[config.mk]
export PLATFORM = asap7
export DESIGN_NAME = clk_div_ctrl
export DESIGN_NICKNAME = d
export VERILOG_FILES = /design/src/rtl/clk_div_ctrl.sv
export SDC_FILE = /design/constraint.sdc
export NUM_CORES = 1
export LEC_CHECK = 0
export BUFFER_PORTS_ARGS = -buffer_cell BUFx2_ASAP7_75t_R
export CAP_MARGIN = 10
export CORE_MARGIN = 1
export CORE_UTILIZATION = 35
export CORNER = WC
export DETAILED_ROUTE_END_ITERATION = 8
export PLACE_DENSITY_LB_ADDON = 0.1
export SLEW_MARGIN = 20
export SYNTH_ARGS = -nofsm -noshare
export SYNTH_HDL_FRONTEND = slang
export SYNTH_SLANG_ARGS = --single-unit
export TNS_END_PERCENT = 10
[constraint.sdc]
# times in ps, capacitances in fF
create_clock -name clk_i -period 520 [get_ports clk_i]
set_clock_uncertainty 15 [all_clocks]
set_input_delay 52 -clock clk_i [delete_from_list [all_inputs] [get_ports clk_i]]
set_output_delay 52 -clock clk_i [all_outputs]
set_load 2 [all_outputs]
[src/rtl/clk_div_ctrl.sv]
// clk_div_ctrl: run-time controller for the pipeline's divided-clock generator.
// Owns the half-period ratio and starts and stops the divided clock without
// truncating a high phase. It accepts ratio updates over a valid/ready slot and
// applies them only at a clean boundary. It also emits rise/fall ticks and a
// count of rising edges since the last start.
module clk_div_ctrl #(
    parameter int CNT_W        = 8,
    parameter int DEFAULT_HALF = 5,
    parameter int PCNT_W       = 16
) (
    input  logic              clk_i,
    input  logic              rstn_i,        // active-high async reset despite the name
    input  logic              start_i,
    input  logic              stop_i,
    input  logic              cfg_valid_i,
    input  logic [CNT_W-1:0]  cfg_half_i,
    output logic              cfg_ready_o,
    output logic              cfg_applied_o,
    output logic              clk_out_o,
    output logic              rise_o,
    output logic              fall_o,
    output logic              busy_o,
    output logic              done_o,
    output logic [PCNT_W-1:0] period_cnt_o
);

    typedef enum logic [1:0] {
        ST_IDLE  = 2'd0,
        ST_RUN   = 2'd1,
        ST_DRAIN = 2'd2
    } state_t;

    localparam logic [CNT_W-1:0]  CNT_ZERO = '0;
    localparam logic [CNT_W-1:0]  CNT_ONE  = CNT_W'(1);
    localparam logic [CNT_W-1:0]  HALF_RST = CNT_W'(DEFAULT_HALF);
    localparam logic [PCNT_W-1:0] PCNT_ONE = PCNT_W'(1);

    // A zero half-period would never reach its terminal count; treat it as 1.
    function automatic logic [CNT_W-1:0] clamp_half(input logic [CNT_W-1:0] h);
        if (h == CNT_ZERO) begin
            return CNT_ONE;
        end else begin
            return h;
        end
    endfunction

    state_t              state_r, state_s;
    logic [CNT_W-1:0]    cnt_r, cnt_s;
    logic [CNT_W-1:0]    half_r, half_s;
    logic [CNT_W-1:0]    pend_half_r, pend_half_s;
    logic                pend_valid_r, pend_valid_s;
    logic                clk_out_r, clk_s;
    logic                rise_r, rise_s;
    logic                fall_r, fall_s;
    logic                done_r, done_s;
    logic                applied_r, applied_s;
    logic                busy_r;
    logic [PCNT_W-1:0]   pcnt_r, pcnt_s;
    logic                toggle_s;
    logic [CNT_W-1:0]    step_cnt_s;

    // Terminal count of the current phase and the counter value after one step.
    always_comb begin
        toggle_s   = (cnt_r == (half_r - CNT_ONE));
        step_cnt_s = toggle_s ? CNT_ZERO : (cnt_r + CNT_ONE);
    end

    // Next state, counter, divided clock, ticks and period count.
    always_comb begin
        state_s = state_r;
        cnt_s   = cnt_r;
        clk_s   = clk_out_r;
        rise_s  = 1'b0;
        fall_s  = 1'b0;
        done_s  = 1'b0;
        pcnt_s  = pcnt_r;
        case (state_r)
            ST_IDLE: begin
                cnt_s = CNT_ZERO;
                clk_s = 1'b0;
                if (start_i) begin
                    state_s = ST_RUN;
                    pcnt_s  = '0;
                end else begin
                    state_s = ST_IDLE;
                end
            end
            ST_RUN: begin
                cnt_s = step_cnt_s;
                if (toggle_s) begin
                    clk_s  = ~clk_out_r;
                    rise_s = ~clk_out_r;
                    fall_s = clk_out_r;
                    if (!clk_out_r) begin
                        pcnt_s = pcnt_r + PCNT_ONE;
                    end else begin
                        pcnt_s = pcnt_r;
                    end
                end else begin
                    clk_s = clk_out_r;
                end
                if (stop_i) begin
                    state_s = ST_DRAIN;
                end else begin
                    state_s = ST_RUN;
                end
            end
            ST_DRAIN: begin
                if (!clk_out_r) begin
                    // Already low: nothing to finish, leave on this edge.
                    state_s = ST_IDLE;
                    cnt_s   = CNT_ZERO;
                    clk_s   = 1'b0;
                    done_s  = 1'b1;
                end else if (toggle_s) begin
                    // High phase completes naturally; fall and done coincide.
                    state_s = ST_IDLE;
                    cnt_s   = CNT_ZERO;
                    clk_s   = 1'b0;
                    fall_s  = 1'b1;
                    done_s  = 1'b1;
                end else begin
                    state_s = ST_DRAIN;
                    cnt_s   = step_cnt_s;
                end
            end
            default: begin
                state_s = ST_IDLE;
                cnt_s   = CNT_ZERO;
                clk_s   = 1'b0;
            end
        endcase
    end

    // Config slot: capture when free, apply in IDLE or on a falling toggle.
    always_comb begin
        half_s       = half_r;
        pend_half_s  = pend_half_r;
        pend_valid_s = pend_valid_r;
        applied_s    = 1'b0;
        if (pend_valid_r) begin
            if ((state_r == ST_IDLE) || fall_s) begin
                half_s       = pend_half_r;
                pend_valid_s = 1'b0;
                applied_s    = 1'b1;
            end else begin
                pend_valid_s = 1'b1;
            end
        end else if (cfg_valid_i) begin
            pend_half_s  = clamp_half(cfg_half_i);
            pend_valid_s = 1'b1;
        end else begin
            pend_valid_s = 1'b0;
        end
    end

    // FSM state register.
    always_ff @(posedge clk_i or posedge rstn_i) begin
        if (rstn_i) begin
            state_r <= ST_IDLE;
        end else begin
            state_r <= state_s;
        end
    end

    // Datapath and output registers; reset drops the divided clock at once.
    always_ff @(posedge clk_i or posedge rstn_i) begin
        if (rstn_i) begin
            cnt_r        <= CNT_ZERO;
            half_r       <= HALF_RST;
            pend_half_r  <= CNT_ZERO;
            pend_valid_r <= 1'b0;
            clk_out_r    <= 1'b0;
            rise_r       <= 1'b0;
            fall_r       <= 1'b0;
            done_r       <= 1'b0;
            applied_r    <= 1'b0;
            busy_r       <= 1'b0;
            pcnt_r       <= '0;
        end else begin
            cnt_r        <= cnt_s;
            half_r       <= half_s;
            pend_half_r  <= pend_half_s;
            pend_valid_r <= pend_valid_s;
            clk_out_r    <= clk_s;
            rise_r       <= rise_s;
            fall_r       <= fall_s;
            done_r       <= done_s;
            applied_r    <= applied_s;
            busy_r       <= (state_s != ST_IDLE);
            pcnt_r       <= pcnt_s;
        end
    end

    assign cfg_ready_o   = ~pend_valid_r;
    assign cfg_applied_o = applied_r;
    assign clk_out_o     = clk_out_r;
    assign rise_o        = rise_r;
    assign fall_o        = fall_r;
    assign busy_o        = busy_r;
    assign done_o        = done_r;
    assign period_cnt_o  = pcnt_r;

endmodule

==> flow_metrics.env, run 1 <==
export IMPL_status="finished with violations"
export IMPL_violations="negative setup slack"
export IMPL_grt_max_degree=28
export IMPL_dr_wl_m3_microns=368
export IMPL_worst_r2r_path_depth=7
export IMPL_htree_levels=2
export IMPL_cts_sinks=49
export IMPL_hold_slack_ps=2.22
export IMPL_wire_per_inst_microns=1.58
export IMPL_r2r_setup_slack_ps=-14
export IMPL_row_count=39
export IMPL_drt_m2_wl_microns=343
export IMPL_ys_ff_latch=49
export IMPL_timing_final_ws_setup_ps=-14.1
export IMPL_setup_viol=19
export IMPL_dp_cells=469
export IMPL_yosysTopAreaCell="DFFASRHQNx1"
export IMPL_syn_area_per_cell_sq_um=0.143
export IMPL_maxCapViolations=0
export IMPL_grt_usage_pct=6.08
export IMPL_gp_congestion=0.543
export IMPL_multi_input_area_sq_um=19.9
export IMPL_start_util_pct=36.4
export IMPL_fin_cells=490
export IMPL_seq_area_frac_synth_pct=44.9
export IMPL_worstSetupEndpointType="flip-flop"
export IMPL_p_int_mw=0.171
export IMPL_synth_cells=290
export IMPL_worstSetupPathType="reg -> reg"
export IMPL_tightest_slew_ps=200
export IMPL_crit_path_start_kind="flip-flop"
export IMPL_wl_microns=772
export IMPL_p_sw_mw=0.103
export IMPL_final_cell_area_sq_um=51.6
export IMPL_synth_top_area_share_pct=44.9
export IMPL_vias=2963
export IMPL_drtAntennaViolNets=0
export IMPL_post_dp_cell_area_sq_um=49.6
export IMPL_m4_length_microns=45
export IMPL_num_io_pins=36
export IMPL_hold_path_end="pend_valid_r"
export IMPL_antenna_cells=0
export IMPL_drt_iter0_markers=83
export IMPL_synth_cell_type_count=32
export IMPL_fin_crit_ps=534
export IMPL_n_fill_cell=618
export IMPL_clk_latency_ps=85
export IMPL_die_area_sq_um=166
export IMPL_timing_final_hold_violations=0
export IMPL_grt_pass1_vias=2783
export IMPL_peakVddDrop_mv=1.70
export IMPL_fin_crit_sh_pct=103
export IMPL_netlist_area_sq_um=41.4
export IMPL_port_buffers=35
export IMPL_synthTopCellsByArea="DFFASRHQNx1 (45%), OR3x1 (5.9%), AND2x2 (4.7%)"
export IMPL_cts_root_buf="BUFx4"
export IMPL_cts_tree="done"
export IMPL_utilization_pct=45.4
export IMPL_crit_fanout=5
export IMPL_synth_warnings=1
export IMPL_hold_class="in -> reg"
export IMPL_hpwl_microns=586
export IMPL_core_area_sq_um=114
export IMPL_drc_errors=0
export IMPL_layout_area_seq_sq_um=18.6
export IMPL_hp_start="cfg_valid_i"
export IMPL_worstReg2RegStart="half_r[5]"
export IMPL_fin_nets=424
export IMPL_r2r_end="period_cnt_o[11]"
export IMPL_cts_buffers=5
export IMPL_clockBufferDepth=2
export IMPL_path_clk_slew_ps=43
export IMPL_slew_headroom_pct=37.4
export IMPL_drv_slew=0
export IMPL_p_total_mw=0.274
export IMPL_die_h_microns=12.9
export IMPL_die_w_microns=12.9
export IMPL_critPathArrivalTime_ps=573
export IMPL_leakage_nw=532
export IMPL_rsz0062_at_grt="true"
export IMPL_p_per_area_mw_per_mm2=5310
export IMPL_first_pass_iters=3
export IMPL_power_frac_clock_pct=17.9
export IMPL_top_layer="M5"
export IMPL_grt_pass1_wl_microns=1320
export IMPL_p_comb_share_pct=42.4
export IMPL_crit_required_ps=559
export IMPL_fmax_mhz=1870
export IMPL_syn_to_final_growth_pct=24.7
export IMPL_overflow=0
export IMPL_power_switching_share_pct=37.5
export IMPL_pwr_share_seq_pct=39.8
export IMPL_layout_drive_gt1_share_pct=36.7
export IMPL_min_path_cells=4
export IMPL_routed_via_density=6.05
[how the worst max path moves through the flow]
| stage | from | to | slack [ps] | cells after the start |
|---|---|---|---|---|
| after floorplan | half_r[2] | period_cnt_o[1] | -62 | 9 |
| after global placement | half_r[5] | period_cnt_o[2] | -25 | 7 |
| after detailed placement | cnt_r[5] | period_cnt_o[1] | -31 | 7 |
| after CTS | half_r[5] | period_cnt_o[2] | -15 | 7 |
| after global routing | half_r[5] | period_cnt_o[2] | -24 | 7 |
| final | half_r[5] | period_cnt_o[11] | -14 | 7 |
[power groups by stage]
stage / clock, mW / combinational, mW / sequential, mW
4_1_cts: 0.0504 / 0.117 / 0.109
5_1_grt: 0.0527 / 0.123 / 0.111
2_1_floorplan: 0 / 0.0879 / 0.114
3_5_place_dp: 0 / 0.115 / 0.111
6_report: 0.0489 / 0.116 / 0.109
3_3_place_gp: 0 / 0.115 / 0.111
[final cells by class]
class	count	area share, %
well taps	78	4.41
clock buffers	6	1.33
tie cells	49	4.15
repair buffers	82	12.1
inverters	38	3.25
clock inverters	2	0.311
flip-flops and latches	49	36.0
multi-input cells	186	38.5
[state kept, by name (all words and copies together) (netlist names)]
signal / flops
busy_o: 1
pend_valid_r: 1
done_o: 1
rise_o: 1
cfg_applied_o: 1
clk_out_o: 1
state_r: 2
pend_half_r: 8
cnt_r: 8
fall_o: 1
half_r: 8
period_cnt_o: 16
[cell families (layout without fill, tap and decap cells)]
family | after synthesis | count (layout) | share of synthesized area, %
AOI/OAI and AO/OA | 53 | 53 | 15.2
other | 1 | 49 | 0.106
buffers and inverters | 54 | 128 | 7.40
xor gates and xnor gates | 12 | 12 | 4.69
DFF | 49 | 49 | 44.9
and+or+nand+nor | 121 | 121 | 27.7
[cell usage in the layout (no fill, tap or decap), types with 8 or more instances in the layout]
master	synthesis	routed
DFFASRHQNx1	49	49
OR4x1	14	14
OA21x2	11	11
INVx1	38	37
AO21x1	9	9
NAND2x1	22	22
TIEHIx1	1	49
OR3x1	28	27
AND2x2	22	22
OAI21x1	9	9
BUFx2	10	75
AOI22x1	8	8
[cells in the mapped netlist]
cell type and number:
NOR3x1 5, XOR2x2 6, AO21x1 9, AND5x1 1, BUFx3 3, OAI21x1 9
AND3x1 7, OR2x2 7, BUFx6f 2, AND2x2 22, AO32x1 5, OA21x2 11
NOR2x1 5, AO31x2 1, XNOR2x2 5, OR4x1 14, AND4x1 4, BUFx2 10
OR5x1 5, AOI21x1 4, XNOR2x1 1, OA31x2 1, AOI221x1 1, TIEHIx1 1
OR3x1 28, BUFx5 1, INVx1 38, DFFASRHQNx1 49, NAND3x1 1, AOI22x1 8
OA211x2 4, NAND2x1 22
[metal layers]
| layer | vias to the layer above | track usage [%] |
|---|---|---|
| M4 | 25 | 2.01 |
| M3 | 102 | 11.6 |
| M1 | 1179 | - |
| M6 | 0 | 0 |
| M2 | 1657 | 14.8 |
| M5 | 0 | 1.42 |
| M7 | - | 0 |
[through the flow]
stage / setup slack, ps / setup TNS [ps]
3_5_place_dp: -30.5 / -418
4_1_cts: -14.7 / -172
6_report: -14.1 / -147
5_1_grt: -23.9 / -433
3_3_place_gp: -24.5 / -329
2_1_floorplan: -62.5 / -1265
[worst max-delay path: stages (launching register included)]
cell and delay, ps:
DFFASRHQNx1 117, XNOR2x1 45, OR5x1 72, OA211x2 61, OR4x1 67, BUFx3 42
OR5x1 67, OAI21x1 16
[timing repair]
action	CTS	global route
endpoints found under the setup margin	22	30
gates resized for setup	3	1
setup buffers	1	1
hold buffers	11	0
hold endpoints to repair	30	0
pin swaps	14	3
No activity file was read; power rests on OpenSTA's default activity.
==> inputs of run 2 (changes only) <==
--- a/config.mk
+++ b/config.mk
@@ -8,7 +8,7 @@
 export BUFFER_PORTS_ARGS = -buffer_cell BUFx2_ASAP7_75t_R
 export CAP_MARGIN = 10
 export CORE_MARGIN = 1
-export CORE_UTILIZATION = 35
+export CORE_UTILIZATION = 50
 export CORNER = WC
 export DETAILED_ROUTE_END_ITERATION = 8
 export PLACE_DENSITY_LB_ADDON = 0.1
==> run 2 against run 1 <==
The flow still finishes with violations (negative setup slack). Critical path type unchanged. Largest cell class unchanged. Flip-flop and latch count did not move. Cell area rose by 2.4%. Final cell count rose by 1.6%. First-iteration DRC count fell by 20%. Global-route usage rose by 2.0 points. Worst hold slack improved by 13 ps. Register-to-register slack got worse by 10 ps. Clock-buffer cell count fell by 1. Non-clock buffer count rose by 20. Via count rose by 6.0%. Critical path depth did not move.
==> flow_metrics.env, run 2 (synthesis gave the netlist of run 1 again) <==
export IMPL_crit_family="simple AND/OR/NAND/NOR gates"
export IMPL_cp_cell_sequence="XNOR2x1, OR5x1, OA211x2, OR4x1, BUFx3, OR4x1, OAI21x1"
export IMPL_final_cell_mix="BUFx2 (93), DFFASRHQNx1 (49), TIEHIx1 (49)"
export IMPL_clk_latency_ps=89
export IMPL_timing_final_ws_setup_ps=-24.1
export IMPL_slowest_stage="DFFASRHQNx1"
export IMPL_leakage_nw=561
export IMPL_worstSetupPathType="reg -> reg"
export IMPL_grt_usage_pct=8.06
export IMPL_fin_crit_ps=544
export IMPL_vias=3142
export IMPL_start_util_pct=51.5
export IMPL_wire_per_inst_microns=1.59
export IMPL_peakVddDrop_mv=2.00
export IMPL_wl_microns=790
export IMPL_fin_cells=498
export IMPL_drc_errors=0
export IMPL_worstSetupEndpointType="flip-flop"
export IMPL_first_pass_iters=4
export IMPL_cp_slowest_stage_delay_ps=127
export IMPL_fin_nets=444
export IMPL_die_area_sq_um=123
export IMPL_violations="negative setup slack"
export IMPL_num_io_pins=36
export IMPL_crit_required_ps=564
export IMPL_port_buffers=35
export IMPL_htree_levels=2
export IMPL_grt_pass1_wl_microns=1310
export IMPL_utilization_pct=65.8
export IMPL_row_count=33
export IMPL_layout_commonest_cell="BUFx2"
export IMPL_dp_cells=460
export IMPL_hpwl_microns=574
export IMPL_hold_slack_ps=15.7
export IMPL_crit_fanout=4
export IMPL_die_w_microns=11.1
export IMPL_drt_iter0_markers=66
export IMPL_drv_slew=0
export IMPL_antenna_cells=0
export IMPL_tightest_slew_ps=201
export IMPL_slew_headroom_pct=37.1
export IMPL_layout_drive_gt1_share_pct=39.6
export IMPL_timing_final_hold_violations=0
export IMPL_rsz0062_at_grt="true"
export IMPL_maxCapViolations=0
export IMPL_power_switching_share_pct=38.8
export IMPL_largest_register_ffs=16
export IMPL_status="finished with violations"
export IMPL_routed_via_density=6.31
export IMPL_post_dp_cell_area_sq_um=49.5
export IMPL_p_per_area_mw_per_mm2=5130
export IMPL_path_clk_slew_ps=76
export IMPL_power_frac_clock_pct=14.8
export IMPL_hold_class="in -> reg"
export IMPL_fmax_mhz=1840
export IMPL_pwr_share_seq_pct=40.4
export IMPL_critPathArrivalTime_ps=588
export IMPL_dpl_worst_slack_ps=-20.8
export IMPL_gp_congestion=0.559
export IMPL_grt_pass1_vias=2906
export IMPL_setup_viol=29
export IMPL_core_area_sq_um=80.4
export IMPL_grt_max_degree=36
export IMPL_fin_crit_sh_pct=105
export IMPL_cts_root_buf="BUFx2"
export IMPL_clockBufferDepth=2
export IMPL_cts_tree="done"
export IMPL_path_buf_inv=1
export IMPL_p_int_mw=0.165
export IMPL_drtAntennaViolNets=0
export IMPL_p_comb_share_pct=44.8
export IMPL_syn_to_final_growth_pct=27.8
export IMPL_cts_sinks=49
export IMPL_cpMostUsedCell="OR4x1"
export IMPL_crit_path_start_kind="flip-flop"
export IMPL_die_h_microns=11.1
export IMPL_p_sw_mw=0.105
export IMPL_final_cell_area_sq_um=52.9
export IMPL_cts_buffers=5
export IMPL_overflow=0
-- run 2: path summary, 6_finish.rpt --
path | startpoint | cells after the start | to | slack, ps
max | cnt_r[5] | 7 | period_cnt_o[4] | -24
min | cfg_valid_i | 5 | pend_valid_r | 16
max reg2reg | cnt_r[5] | 7 | period_cnt_o[4] | -24
min reg2reg | pend_half_r[5] | 1 | half_r[5] | 67
max in group asynchronous | rstn_i | 7 | cnt_r[0] | 331
min in group asynchronous | rstn_i | 5 | pend_half_r[0] | 16
-- run 2: layout make-up --
cell class	count	area (sq um)
clock buffers	5	0.365
clock inverters	3	0.262
fillers	432	27.5
inverters	38	1.68
multi-input cells	186	19.9
flip-flops and latches	49	18.6
well taps	66	1.92
tie cells	49	2.14
repair buffers	102	8.05
-- run 2: worst reg2reg max path, stage delays in order, from the launching register on --
cell and delay [ps]:
DFFASRHQNx1 127, XNOR2x1 46, OR5x1 71, OA211x2 59, OR4x1 74, BUFx3 46
OR4x1 65, OAI21x1 16
-- run 2: what timing repair did --
action / CTS / global route
setup buffers: 0 / 1
endpoints found under the setup margin: 25 / 39
hold endpoints to repair: 32 / 5
pin swaps: 21 / 7
hold buffers: 22 / 3
gates resized for setup: 9 / 1
cloned: 2 / 0
-- run 2: metrics by stage --
| stage | setup TNS [ps] | total power, mW |
|---|---|---|
| after CTS | -470 | 0.270 |
| after detailed placement | -268 | 0.228 |
| after global placement | -176 | 0.226 |
| final | -407 | 0.271 |
| after floorplan | -1265 | 0.202 |
| after global routing | -865 | 0.282 |
-- run 2: metal layers --
| metal | global-route usage [%] | share of wire (%) | wire (microns) | vias to the layer above |
|---|---|---|---|---|
| M1 | - | - | - | 1220 |
| M2 | 19.1 | 40 | 316 | 1736 |
| M3 | 16.1 | 48 | 379 | 163 |
| M4 | 2.50 | 9.4 | 74 | 23 |
| M5 | 1.71 | 2.4 | 19 | 0 |
| M6 | 0 | 0 | 0 | 0 |
| M7 | 0 | 0 | 0 | - |
-- run 2: power groups by stage --
stage | clock network, mW | registers (mW) | logic (mW)
floorplan | 0 | 0.114 | 0.0879
global placement | 0 | 0.111 | 0.115
detailed placement | 0 | 0.112 | 0.116
CTS | 0.0407 | 0.110 | 0.119
global route | 0.0434 | 0.111 | 0.127
finish | 0.0402 | 0.110 | 0.121
==> inputs of run 3 (changes only) <==
--- a/config.mk
+++ b/config.mk
@@ -7,8 +7,10 @@
 export LEC_CHECK = 0
 export BUFFER_PORTS_ARGS = -buffer_cell BUFx2_ASAP7_75t_R
 export CAP_MARGIN = 10
+export CELL_PAD_IN_SITES_DETAIL_PLACEMENT = 1
+export CELL_PAD_IN_SITES_GLOBAL_PLACEMENT = 2
 export CORE_MARGIN = 1
-export CORE_UTILIZATION = 50
+export CORE_UTILIZATION = 36
 export CORNER = WC
 export DETAILED_ROUTE_END_ITERATION = 8
 export PLACE_DENSITY_LB_ADDON = 0.1
==> run 3 against run 2 <==
The run still ends with negative setup slack unresolved. First-iteration DRC count fell by 23%. Critical endpoint is now period_cnt_o[2]. Sequential power barely moved. Critical path type unchanged. Clock-buffer cell count stayed put.
==> flow_metrics.env, run 3 (synthesis gave the netlist of run 1 again) <==
export IMPL_p_per_area_mw_per_mm2=5330
export IMPL_power_switching_share_pct=38.8
export IMPL_power_frac_clock_pct=17.1
export IMPL_start_util_pct=36.8
export IMPL_grt_pass1_wl_microns=1400
export IMPL_crit_path_start_kind="flip-flop"
export IMPL_cts_sinks=49
export IMPL_slew_headroom_pct=34.4
export IMPL_cts_root_buf="BUFx4"
export IMPL_drv_slew=0
export IMPL_timing_final_ws_setup_ps=-16.4
export IMPL_drtAntennaViolNets=0
export IMPL_cp_slowest_stage_delay_ps=119
export IMPL_wire_per_inst_microns=1.70
export IMPL_critPathArrivalTime_ps=604
export IMPL_port_buffers=35
export IMPL_cp_cell_sequence="XNOR2x1, OR5x1, OA211x2, OR4x1, BUFx6f, OR4x1, AO32x1"
export IMPL_peakVddDrop_mv=2.04
export IMPL_core_area_sq_um=113
export IMPL_layout_commonest_cell="BUFx2"
export IMPL_p_int_mw=0.169
export IMPL_crit_family="simple AND/OR/NAND/NOR gates"
export IMPL_layout_drive_gt1_share_pct=37.4
export IMPL_p_comb_share_pct=43.2
export IMPL_path_clk_slew_ps=45
export IMPL_hold_class="in -> reg"
export IMPL_leakage_nw=541
export IMPL_crit_required_ps=587
export IMPL_drc_errors=0
export IMPL_fin_nets=429
export IMPL_cts_buffers=5
export IMPL_crit_fanout=14
export IMPL_critPathCapture="period_cnt_o[2]"
export IMPL_fin_crit_ps=536
export IMPL_tightest_slew_ps=210
export IMPL_critical_path_startpoint="half_r[5]"
export IMPL_cp_depth=7
export IMPL_routed_via_density=6.05
export IMPL_r2r_setup_slack_ps=-16
export IMPL_worstSetupEndpointType="flip-flop"
export IMPL_first_pass_iters=3
export IMPL_final_cell_mix="BUFx2 (75), DFFASRHQNx1 (49), TIEHIx1 (49)"
export IMPL_num_io_pins=36
export IMPL_pwr_share_seq_pct=39.7
export IMPL_htree_levels=2
export IMPL_syn_to_final_growth_pct=25.6
export IMPL_r2r_end="period_cnt_o[2]"
export IMPL_setup_viol=21
export IMPL_timing_final_hold_violations=0
export IMPL_fmax_mhz=1860
export IMPL_rsz0062_at_grt="true"
export IMPL_worst_r2r_path_depth=7
export IMPL_grt_usage_pct=6.55
export IMPL_setup_tns_ps=-192
export IMPL_worstReg2RegStart="half_r[5]"
export IMPL_violations="negative setup slack"
export IMPL_overflow=0
export IMPL_fin_cells=495
export IMPL_clk_latency_ps=86
export IMPL_largest_register_ffs=16
export IMPL_die_h_microns=12.7
export IMPL_utilization_pct=46.2
export IMPL_worstSetupPathType="reg -> reg"
export IMPL_drt_iter0_markers=51
export IMPL_grt_max_degree=32
export IMPL_gp_congestion=0.529
export IMPL_slowest_stage="DFFASRHQNx1"
export IMPL_maxCapViolations=0
export IMPL_row_count=39
export IMPL_cts_tree="done"
export IMPL_wl_microns=840
export IMPL_path_buf_inv=1
export IMPL_dp_cells=471
export IMPL_hpwl_microns=640
export IMPL_clockBufferDepth=2
export IMPL_fin_crit_sh_pct=103
export IMPL_grt_pass1_vias=2949
export IMPL_die_w_microns=12.7
export IMPL_cpMostUsedCell="OR4x1"
export IMPL_antenna_cells=0
export IMPL_vias=2997
export IMPL_p_sw_mw=0.107
export IMPL_status="finished with violations"
export IMPL_die_area_sq_um=162
==> run 3: cell count changes in the layout (fill, tap and decap cells not counted), sizes merged <==
cell  delta
BUF     -15
==> run 3: layout make-up <==
type	instances	area [sq um]
Timing Repair Buffer	87	6.66
Clock buffer	5	0.510
Tie cell	49	2.14
Fill cell	773	60.6
Tap cell	78	2.27
Sequential cell	49	18.6
Inverter	38	1.68
Clock inverter	3	0.262
Multi-Input combinational cell	186	19.9
==> run 3: metal layers <==
layer	GRT usage, %	routed length [microns]	vias up
M7	0	0	-
M6	0	0	0
M5	1.46	19	0
M4	2.03	45	25
M3	13.2	408	101
M2	15.4	367	1682
M1	-	-	1189
==> run 3: stage by stage <==
step,instance area (sq um),hold slack [ps],power (mW),worst slack (ps)
floorplan,43.6,29.0,0.202,-62.5
global placement,49.8,57.0,0.229,-24.2
detailed placement,49.8,56.4,0.230,-32.0
CTS,51.9,1.21,0.279,-15.7
global route,52.0,0.0801,0.289,-31.1
finish,52.0,2.67,0.277,-16.4
==> run 3: how the worst min path moves through the flow <==
stage                  start        endpoint  cells after the start  slack (ps)
2_1_floorplan         stop_i      state_r[0]                      1          29
3_3_place_gp          stop_i      state_r[0]                      2          57
3_5_place_dp          stop_i      state_r[0]                      2          56
4_1_cts               stop_i      state_r[0]                      4           1
5_1_grt        cfg_half_i[6]  pend_half_r[6]                      3        0.08
6_report              stop_i      state_r[0]                      4           3
==> run 3: timing repair <==
item,in CTS,in global routing
hold buffers,12,0
resized for setup,3,3
setup buffers,4,0
endpoints found under the setup margin,25,34
hold endpoints to repair,38,0
pin swaps,12,6
==> run 3: worst register-to-register path, stage delays in order (launching register included) <==
cell and delay, ps:
DFFASRHQNx1 119, XNOR2x1 46, OR5x1 73, OA211x2 61, OR4x1 66, BUFx6f 42
OR4x1 64, AO32x1 47
==> run 3: power groups by stage <==
stage	registers [mW]	logic, mW	clock network (mW)
3_5_place_dp	0.113	0.118	0
4_1_cts	0.110	0.120	0.0484
5_1_grt	0.112	0.126	0.0507
2_1_floorplan	0.114	0.0879	0
6_report	0.110	0.120	0.0473
3_3_place_gp	0.112	0.117	0
